<file path="src/rtl/uart_tx_fifo.sv">
// UART transmitter draining a FWFT FIFO, one serial bit per baud clock.
// Build with UART_TX_PARITY_EN defined to add the optional parity bit.
module uart_tx_fifo #(
  parameter int DATA_WIDTH = 8
) (
  input  logic                  CLK,
  input  logic                  RST,
  input  logic                  FIFO_EMPTY,
  input  logic [DATA_WIDTH-1:0] FIFO_RD_DATA,
  output logic                  FIFO_RD_INC,
  input  logic                  PAR_EN,
  input  logic                  PAR_TYP,
  output logic                  TX_OUT,
  output logic                  BUSY
);

  localparam int CW = (DATA_WIDTH > 1) ? $clog2(DATA_WIDTH) : 1;
  localparam logic [CW-1:0] LAST = CW'(DATA_WIDTH - 1);

`ifdef UART_TX_PARITY_EN
  typedef enum logic [2:0] {
    IDLE, START, DATA, PARITY, STOP
  } state_t;
`else
  typedef enum logic [2:0] {
    IDLE, START, DATA, STOP
  } state_t;
`endif

  state_t                state;
  logic [DATA_WIDTH-1:0] shift;
  logic [CW-1:0]         cnt;
  logic                  pop;

`ifdef UART_TX_PARITY_EN
  logic par;
  logic par_en_q;
`else
  logic unused_cfg;
  assign unused_cfg = PAR_EN ^ PAR_TYP;
`endif

  // Pop is combinational so the head word is latched on the same edge.
  assign pop = !RST && !FIFO_EMPTY &&
               (state == IDLE || state == STOP);
  assign FIFO_RD_INC = pop;

  always_ff @(posedge CLK or posedge RST) begin
    if (RST) begin
      state  <= IDLE;
      shift  <= '0;
      cnt    <= '0;
      TX_OUT <= 1'b1;
      BUSY   <= 1'b0;
`ifdef UART_TX_PARITY_EN
      par      <= 1'b0;
      par_en_q <= 1'b0;
`endif
    end else begin
      unique case (state)
        IDLE, STOP: begin
          if (pop) begin
            state  <= START;
            shift  <= FIFO_RD_DATA;
            TX_OUT <= 1'b0;
            BUSY   <= 1'b1;
`ifdef UART_TX_PARITY_EN
            par      <= (^FIFO_RD_DATA) ^ PAR_TYP;
            par_en_q <= PAR_EN;
`endif
          end else begin
            state  <= IDLE;
            TX_OUT <= 1'b1;
            BUSY   <= 1'b0;
          end
        end
        START: begin
          state  <= DATA;
          cnt    <= '0;
          TX_OUT <= shift[0];
          BUSY   <= 1'b1;
        end
        DATA: begin
          if (cnt == LAST) begin
`ifdef UART_TX_PARITY_EN
            if (par_en_q) begin
              state  <= PARITY;
              TX_OUT <= par;
            end else begin
              state  <= STOP;
              TX_OUT <= 1'b1;
            end
`else
            state  <= STOP;
            TX_OUT <= 1'b1;
`endif
          end else begin
            shift  <= shift >> 1;
            cnt    <= cnt + 1'b1;
            TX_OUT <= shift[1];
          end
        end
`ifdef UART_TX_PARITY_EN
        PARITY: begin
          state  <= STOP;
          TX_OUT <= 1'b1;
        end
`endif
        default: begin
          state  <= IDLE;
          TX_OUT <= 1'b1;
          BUSY   <= 1'b0;
        end
      endcase
    end
  end

endmodule

</file>
<file path="config.mk">
export PLATFORM = ihp-sg13g2
export DESIGN_NAME = uart_tx_fifo
export DESIGN_NICKNAME = d
export VERILOG_FILES = /design/src/rtl/uart_tx_fifo.sv
export SDC_FILE = /design/constraint.sdc
export NUM_CORES = 1
export LEC_CHECK = 0
export ABC_AREA = 1
export BUFFER_PORTS_ARGS = -buffer_cell sg13g2_buf_4
export CAP_MARGIN = 20
export CORE_AREA = 24 24 87 90
export DETAILED_ROUTE_END_ITERATION = 6
export DIE_AREA = 0 0 111 114
export SLEW_MARGIN = 10
export SYNTH_ARGS = -nofsm -noshare
export SYNTH_HDL_FRONTEND = slang
export SYNTH_SLANG_ARGS = --single-unit
</file>
<file path="constraint.sdc">
create_clock -name CLK -period 1.7 [get_ports CLK]
set_input_delay 0.17 -clock CLK [delete_from_list [all_inputs] [get_ports CLK]]
set_output_delay 0.17 -clock CLK [all_outputs]
set_load 0.02 [all_outputs]
</file>
==> flow_metrics.py, run 1 <==
metrics = {
    "run_status": {
        "outcome": "finished, final reports clean",
    },
    "clock_network": {
        "postCtsSetupBuffers": 0,
        "clk_path_buf_depth": 2,
        "htree_levels": 2,
        "clkSinkCount": 15,
        "cts_tree": "done",
        "hold_buffers": 0,
        "cts_root_buf": "buf_2",
        "cts_buffers": 5,
        "clk_latency_ps": 190,
        "cts_resized": 0,
        "clk_pin_slew_worst_paths_ps": 50,
    },
    "final_layout": {
        "final_cells": 117,
        "drive_gt1_share_pct": 20.5,
        "layout_commonest_cell": "nand2_1",
        "antennaDiodeCount": 0,
        "nets": 131,
        "area_delta_synth_final_pct": 16.0,
        "layout_common_cells": "nand2_1 (31), dfrbpq_1 (15), inv_1 (14)",
    },
    "global_routing": {
        "grt.total_usage_pct": 3.11,
        "grt_max_degree": 9,
        "gr-total-overflow": 0,
        "grt_pass1_wl_um": 4110,
        "grt_pass1_vias": 662,
        "antenna_found_initial": 0,
    },
    "sta": {
        "slew_viol_final": 0,
        "tightest_slew_ps": 241,
        "relSlewSlack_pct": 90.4,
        "finalCritPeriodShare_pct": 66.9,
        "drv_fanout": 0,
        "fin_ws_ps": 562,
        "fin_crit_ps": 1140,
        "fmax_mhz": 879,
        "skew_ps": 7.57,
        "rsz0062_at_grt": "false",
        "fin_setup_tns_ps": 0,
        "setup_viol": 0,
        "hold_violations": 0,
    },
    "placed_design": {
        "dp_hpwl_um": 1890,
        "dp_cells": 111,
        "dpl_worst_slack_ps": 677,
        "gp_congestion": 0.488,
        "io_buffers": 13,
    },
    "setup_path": {
        "cp.required_ps": 1530,
        "critPathCaptureType": "output port",
        "arrival_ps": 970,
        "worstPathMaxFanout": 8,
        "ff2ff_path_depth": 7,
        "r2r-start": "state[1]",
        "reg2reg_slack_ps": 690,
        "crit_path_cell_trace": "xnor2_1, nand2_1, inv_1, buf_4",
        "cp-start-kind": "register",
        "crit_type": "reg -> out",
        "slowest_stage": "dfrbpq_1",
        "r2r-end": "shift[0]",
        "critPathMaxStageDelay_ps": 240,
    },
    "power": {
        "p_per_area_nw_per_um2": 842,
        "p_leak_nw": 141,
        "power_mw": 1.37,
        "vdd_drop_max_uv": 3900,
    },
    "die": {
        "placeableCoreArea_um2": 3800,
        "rows": 16,
        "dieWidth_um": 111,
        "start_util_pct": 36.9,
        "dieArea_um2": 12700,
        "io_pins": 16,
        "die_h_um": 114,
        "tap_cells": 0,
    },
    "detailed_routing": {
        "wl_um": 2480,
        "route.detailed.drc": 0,
        "drt_iter0_drc": 34,
        "avgViaCountPerCell": 5.41,
        "ant_nets": 0,
        "avgRoutedWirePerCell_um": 21.2,
        "drtPass1Iterations": 4,
        "vias": 633,
    },
    "worst_hold_path": {
        "hold_path_end": "shift[7]",
        "min_from": "FIFO_RD_DATA[7]",
        "holdPathStages": 3,
        "hold_path_class": "in -> reg",
    },
    "yosys": {
        "ys_seq_area_share_pct": 52.3,
        "syn_nets": 110,
        "synth.cell_area_um2": 1400,
        "ys_warn_count": 1,
        "postSynthAreaPerCell_um2": 14.5,
        "synth_cell_types": 14,
        "ys_ff_latch": 15,
        "synth_cells": 97,
    },
    "run": {
        "cap_violations": 0,
    },
}
-- layer usage --
| layer | vias to the layer above | global-route usage, % | wire [um] | part of all wire (%) |
|---|---|---|---|---|
| Metal1 | 355 | - | - | - |
| Metal3 | 6 | 5.12 | 1130 | 46 |
| Metal4 | 0 | 0 | 18 | 0.73 |
| Metal2 | 272 | 7.64 | 1330 | 54 |
| Metal5 | - | 0 | 0 | 0 |
-- layout make-up --
| cell class | instances | area, um^2 |
|---|---|---|
| fill | 250 | 2170 |
| sequential | 15 | 735 |
| multi-input combinational | 65 | 544 |
| timing repair buffer | 17 | 218 |
| inverter | 14 | 81.6 |
| clock buffer | 5 | 45.4 |
| clock inverter | 1 | 5.44 |
-- kinds of logic after synthesis --
logic type      share of synthesized area (%)
simple gates                             29.6
buf+inv                                  8.91
flops                                    52.3
compound gates                           8.14
xor+xnor                                 1.03
-- cells in the mapped netlist --
master	instances	area [um^2]
nand2_1	31	225
dfrbpq_1	15	735
inv_1	13	70.8
nand3_1	12	109
o21ai_1	10	90.7
nor2_1	4	29.0
buf_4	3	43.5
nand2_2	3	32.7
a21oi_1	1	9.07
a21oi_2	1	14.5
inv_4	1	10.9
nor2_2	1	10.9
nor2b_1	1	9.07
xnor2_1	1	14.5
-- report_power, final --
group          switching (mW)  total (mW)  internal [mW]
clock network          0.0821       0.142         0.0599
logic                   0.267       0.443          0.176
registers              0.0709       0.787          0.716
total                   0.420        1.37          0.952
-- stage by stage --
| step | instance area (um^2) | utilization (%) | hold WS, ps |
|---|---|---|---|
| floorplan | 1400 | - | 271 |
| global placement | 1580 | 41.5 | 290 |
| detailed placement | 1580 | 41.5 | 294 |
| CTS | 1630 | 42.8 | 140 |
| global route | 1630 | 42.8 | 141 |
| finish | 1630 | 42.8 | 144 |
-- worst max-delay path: cells and delay by family, from the launching register on --
kind          cells  cell delay (ps)
buf+inv           2              220
simple gates      1              220
flops             1              240
xor+xnor          1              110
-- registers in the layout, indices dropped and copies added (netlist names) --
| register | count |
|---|---|
| TX_OUT | 1 |
| shift | 8 |
| state | 2 |
| BUSY | 1 |
| cnt | 3 |
-- how the worst max path moves through the flow --
stage               startpoint          end  slack [ps]  cells past startpoint
finish                state[1]  FIFO_RD_INC         560                      4
global route          state[1]  FIFO_RD_INC         450                      4
CTS                   state[1]  FIFO_RD_INC         530                      4
detailed placement    state[1]     shift[4]         680                      7
global placement      state[1]     shift[3]         700                      7
floorplan             state[1]     shift[7]         950                      5
Power figures use the tool's default switching activity.
==> inputs of run 2 (changes only) <==
- clock period: 1.7 -> 0.9 ns (I/O delays scaled with it)
==> flow_metrics.py, run 2 (synthesized netlist as in run 1, its figures left out) <==
metrics = {
    "run_status": {
        "outcome": "finished, final reports clean",
    },
    "sta": {
        "finalCritPeriodShare_pct": 96.3,
        "setup_viol": 0,
        "relSlewSlack_pct": 91.5,
        "tightest_slew_ps": 213,
        "drv_fanout": 0,
        "fmax_mhz": 1150,
        "rsz0062_at_grt": "true",
        "hold_violations": 0,
        "skew_ps": 6.46,
        "slew_viol_final": 0,
        "fin_crit_ps": 866,
        "fin_setup_tns_ps": 0,
    },
    "die": {
        "dieWidth_um": 111,
        "die_h_um": 114,
        "start_util_pct": 36.9,
        "rows": 16,
        "dieArea_um2": 12700,
        "io_pins": 16,
        "placeableCoreArea_um2": 3800,
        "tap_cells": 0,
    },
    "final_layout": {
        "area_delta_synth_final_pct": 20.5,
        "antennaDiodeCount": 0,
        "top_register": "shift",
        "top_regs": "shift: 8 flops, cnt: 3 flops, state: 2 flops",
        "nets": 137,
        "layout_commonest_cell": "nand2_1",
        "drive_gt1_share_pct": 25.2,
        "layout_common_cells": "nand2_1 (30), inv_1 (14), buf_4 (14)",
        "largest_register_ffs": 8,
    },
    "setup_path": {
        "path_delay_family": "flip-flops",
        "arrival_ps": 780,
        "cp-start-kind": "register",
        "crit_path_cell_trace": "xnor2_1, nand2_2, inv_1, buf_4",
        "critPathCaptureType": "output port",
        "worstPathMaxFanout": 4,
        "cp.required_ps": 810,
        "path_buf_inv": 2,
        "slowest_stage": "dfrbpq_2",
        "critPathMaxStageDelay_ps": 220,
        "crit_type": "reg -> out",
    },
    "clock_network": {
        "clk_path_buf_depth": 2,
        "clk_latency_ps": 180,
        "hold_buffers": 0,
        "cts_tree": "done",
        "clkSinkCount": 15,
        "cts_buffers": 5,
        "cts_root_buf": "buf_2",
        "clk_pin_slew_worst_paths_ps": 50,
        "htree_levels": 2,
    },
    "global_routing": {
        "grt_pass1_wl_um": 4090,
        "antenna_found_initial": 0,
        "gr-total-overflow": 0,
        "grt_pass1_vias": 704,
        "grt_max_degree": 9,
        "grt.total_usage_pct": 3.06,
    },
    "detailed_routing": {
        "drtPass1Iterations": 4,
        "vias": 673,
        "route.detailed.drc": 0,
        "ant_nets": 0,
        "wl_um": 2510,
        "avgViaCountPerCell": 5.47,
        "drt_iter0_drc": 21,
        "avgRoutedWirePerCell_um": 20.4,
    },
    "power": {
        "p_leak_nw": 141,
        "vdd_drop_max_uv": 16200,
        "p_per_area_nw_per_um2": 1590,
        "power_mw": 2.69,
    },
    "placed_design": {
        "gp_congestion": 0.477,
        "io_buffers": 13,
        "dp_hpwl_um": 1950,
    },
    "run": {
        "cap_violations": 0,
    },
    "worst_hold_path": {
        "hold_path_class": "in -> reg",
    },
}
run 2: cell types whose count changed in the layout (fill, tap and decap cells not counted), sizes merged:
cell and delta:
buf +6
run 2: routing by layer:
layer	routed length (um)	track usage, %	vias to the layer above
Metal1	-	-	367
Metal5	0	0	-
Metal3	1160	5.12	5
Metal4	25	0	0
Metal2	1330	7.40	301
run 2: layout make-up:
cell class / instances / area [um^2]
clock inverters: 1 / 5.44
repair buffers: 23 / 274
inverters: 14 / 81.6
clock buffers: 5 / 45.4
flip-flops and latches: 15 / 738
fillers: 232 / 2110
multi-input cells: 65 / 548
run 2: path summary, 6_finish.rpt:
check,to,depth (start not counted),startpoint,slack [ps]
worst max-delay path,FIFO_RD_INC,4,state[1],30
worst min-delay path,shift[7],3,FIFO_RD_DATA[7],70
worst max register to register,shift[3],6,state[0],80
worst min register to register,cnt[2],2,cnt[2],300
max in group asynchronous,shift[0],3,RST,400
min in group asynchronous,state[1],2,RST,280
run 2: power by group:
group | total, mW | internal, mW | switching, mW
combinational | 0.940 | 0.396 | 0.544
clock | 0.268 | 0.113 | 0.155
sequential | 1.48 | 1.36 | 0.124
run 2: metrics by stage:
stage | std cells | utilization, % | hold slack (ps) | setup WS, ps | instance area (um^2)
finish | 123 | 44.5 | 67.8 | 33.7 | 1690
detailed placement | 116 | 42.8 | 262 | 32.0 | 1630
global route | 123 | 44.5 | 44.4 | -47.9 | 1690
CTS | 122 | 44.3 | 61.8 | 13.8 | 1690
floorplan | 97 | - | 193 | 150 | 1400
global placement | 116 | 42.8 | 260 | 64.5 | 1630
run 2: worst register-to-register path, stage delays in order (launching register included):
cell	delay (ps)
dfrbpq_2	210
inv_1	40
nand2_2	100
buf_2	140
o21ai_1	110
nand2_1	70
nand2_1	40
run 2: repair_timing:
| action | 4_1_cts | 5_1_grt |
|---|---|---|
| setup buffers | 0 | 2 |
| endpoints found under the setup margin | 1 | 1 |
| resized for setup | 3 | 0 |
==> inputs of run 3 (changes only) <==
- PLACE_DENSITY: default -> 0.69
- SKIP_CTS_REPAIR_TIMING: default -> 1
==> flow_metrics.py, run 3 (synthesized netlist as in run 1, its figures left out) <==
metrics = {
    "run_status": {
        "outcome": "finished, final reports clean",
    },
    "sta": {
        "finalCritPeriodShare_pct": 97.6,
        "fin_crit_ps": 879,
        "slew_viol_final": 0,
        "rsz0062_at_grt": "true",
        "fin_ws_ps": 21.4,
        "relSlewSlack_pct": 91.9,
        "drv_fanout": 0,
        "skew_ps": 5.02,
        "fmax_mhz": 1140,
        "tightest_slew_ps": 204,
        "setup_viol": 0,
        "hold_violations": 0,
    },
    "clock_network": {
        "clkSinkCount": 15,
        "clk_latency_ps": 180,
        "cts_root_buf": "buf_2",
        "htree_levels": 2,
        "clk_pin_slew_worst_paths_ps": 50,
        "cts_tree": "done",
        "cts_buffers": 5,
        "clk_path_buf_depth": 2,
    },
    "global_routing": {
        "antenna_found_initial": 0,
        "grt_max_degree": 8,
        "grt_pass1_wl_um": 4170,
        "grt_util_metal2_pct": 7.67,
        "gr-total-overflow": 0,
        "grt.total_usage_pct": 3.13,
        "grt_pass1_vias": 730,
        "grtUsagemetal4_pct": 0,
        "grt_busiest_layer": "Metal2",
        "metal3_usage_pct": 5.17,
    },
    "final_layout": {
        "nets": 142,
        "layout_commonest_cell": "nand2_1",
        "antennaDiodeCount": 0,
        "multi_input_area_um2": 548,
        "top_regs": "shift: 8 flops, cnt: 3 flops, state: 2 flops",
        "nFillCells": 254,
        "area_delta_synth_final_pct": 25.3,
        "ff_latch_area_um2": 738,
        "layout_common_cells": "nand2_1 (30), dfrbpq_1 (13), inv_1 (13)",
        "largest_register_ffs": 8,
        "top_register": "shift",
        "final_cells": 128,
        "drive_gt1_share_pct": 25.0,
        "fin_util_pct": 46.3,
    },
    "detailed_routing": {
        "wl_um": 2590,
        "drtPass1Iterations": 4,
        "drt_iter0_drc": 34,
        "avgViaCountPerCell": 5.52,
        "ant_nets": 0,
        "route.detailed.drc": 0,
        "avgRoutedWirePerCell_um": 20.2,
        "vias": 706,
    },
    "setup_path": {
        "cp-start-kind": "register",
        "crit_start": "state[1]",
        "path_buf_inv": 3,
        "worstPathMaxFanout": 5,
        "crit_path_cell_trace": "buf_1, inv_4, nor2_2, buf_1, nand2_1, o21ai_1, nand2_1, nand2_1",
        "cp.required_ps": 960,
        "critPathCaptureType": "register",
        "arrival_ps": 940,
        "r2r-end": "shift[0]",
        "r2r-start": "state[1]",
        "reg2reg_slack_ps": 20,
        "slowest_stage": "dfrbpq_2",
        "critical_path_depth": 8,
        "ff2ff_path_depth": 8,
        "path_delay_family": "simple AND/OR/NAND/NOR gates",
        "crit_type": "reg -> reg",
        "crit_end": "shift[0]",
        "critPathMaxStageDelay_ps": 200,
        "cp_common_cell": "nand2_1",
    },
    "placed_design": {
        "dp_cells": 116,
        "dpl_worst_slack_ps": 49.8,
        "gp_congestion": 0.482,
        "io_buffers": 13,
        "dp_hpwl_um": 1880,
    },
    "worst_hold_path": {
        "hold_path_class": "in -> reg",
    },
    "power": {
        "p_comb_share_pct": 36.6,
        "p_int_mw": 1.91,
        "pwr-share-clk_pct": 9.4,
        "p_leak_nw": 133,
        "switching_power_mw": 0.841,
        "netSwitchingFraction_pct": 30.6,
        "vdd_drop_max_uv": 16300,
        "power_mw": 2.75,
        "p_per_area_nw_per_um2": 1560,
        "power_frac_seq_pct": 54.0,
    },
    "run": {
        "cap_violations": 0,
    },
    "die": {
        "die_h_um": 114,
        "start_util_pct": 36.9,
        "rows": 16,
        "dieWidth_um": 111,
        "io_pins": 16,
        "dieArea_um2": 12700,
        "tap_cells": 0,
        "placeableCoreArea_um2": 3800,
    },
}
==> run 3: worst min-delay path by stage <==
stage	start	to	cells after the start
final	FIFO_RD_DATA[7]	shift[7]	3
after global routing	FIFO_RD_DATA[7]	shift[7]	3
after CTS	FIFO_RD_DATA[7]	shift[7]	3
after detailed placement	FIFO_RD_DATA[7]	shift[7]	3
after global placement	FIFO_RD_DATA[7]	shift[7]	3
after floorplan	FIFO_RD_DATA[7]	shift[7]	2
==> run 3: area by class of cell <==
cell class	instances	share of cell area (%)
Clock inverter	1	0.309
Sequential cell	15	42.0
Inverter	14	5.36
Clock buffer	5	2.58
Timing Repair Buffer	28	18.7
Multi-Input combinational cell	65	31.1
==> run 3: layer usage <==
layer	wire, um	part of all wire [%]
Metal2	1360	53
Metal3	1160	45
Metal4	52	2.0
Metal5	11	0.43
==> run 3: metrics by stage <==
step / hold slack [ps] / setup TNS (ps) / instance area, um^2
6_report: 66.0 / 0 / 1760
5_1_grt: 54.1 / -135 / 1760
4_1_cts: 63.1 / -152 / 1670
3_5_place_dp: 273 / 0 / 1610
3_3_place_gp: 260 / 0 / 1610
2_1_floorplan: 193 / 0 / 1400
==> run 3: power groups by stage <==
stage | clock network (mW) | logic, mW | registers (mW)
6_report | 0.258 | 1.01 | 1.49
2_1_floorplan | 0 | 0.650 | 1.48
4_1_cts | 0.266 | 0.881 | 1.49
3_3_place_gp | 0 | 0.855 | 1.49
3_5_place_dp | 0 | 0.876 | 1.50
5_1_grt | 0.299 | 1.15 | 1.51
==> run 3: worst reg2reg max path: stages, from the launching register on <==
cell      delay [ps]
dfrbpq_2         200
buf_1             90
inv_4             30
nor2_2           100
buf_1            100
nand2_1           80
o21ai_1           60
nand2_1           70
nand2_1           30
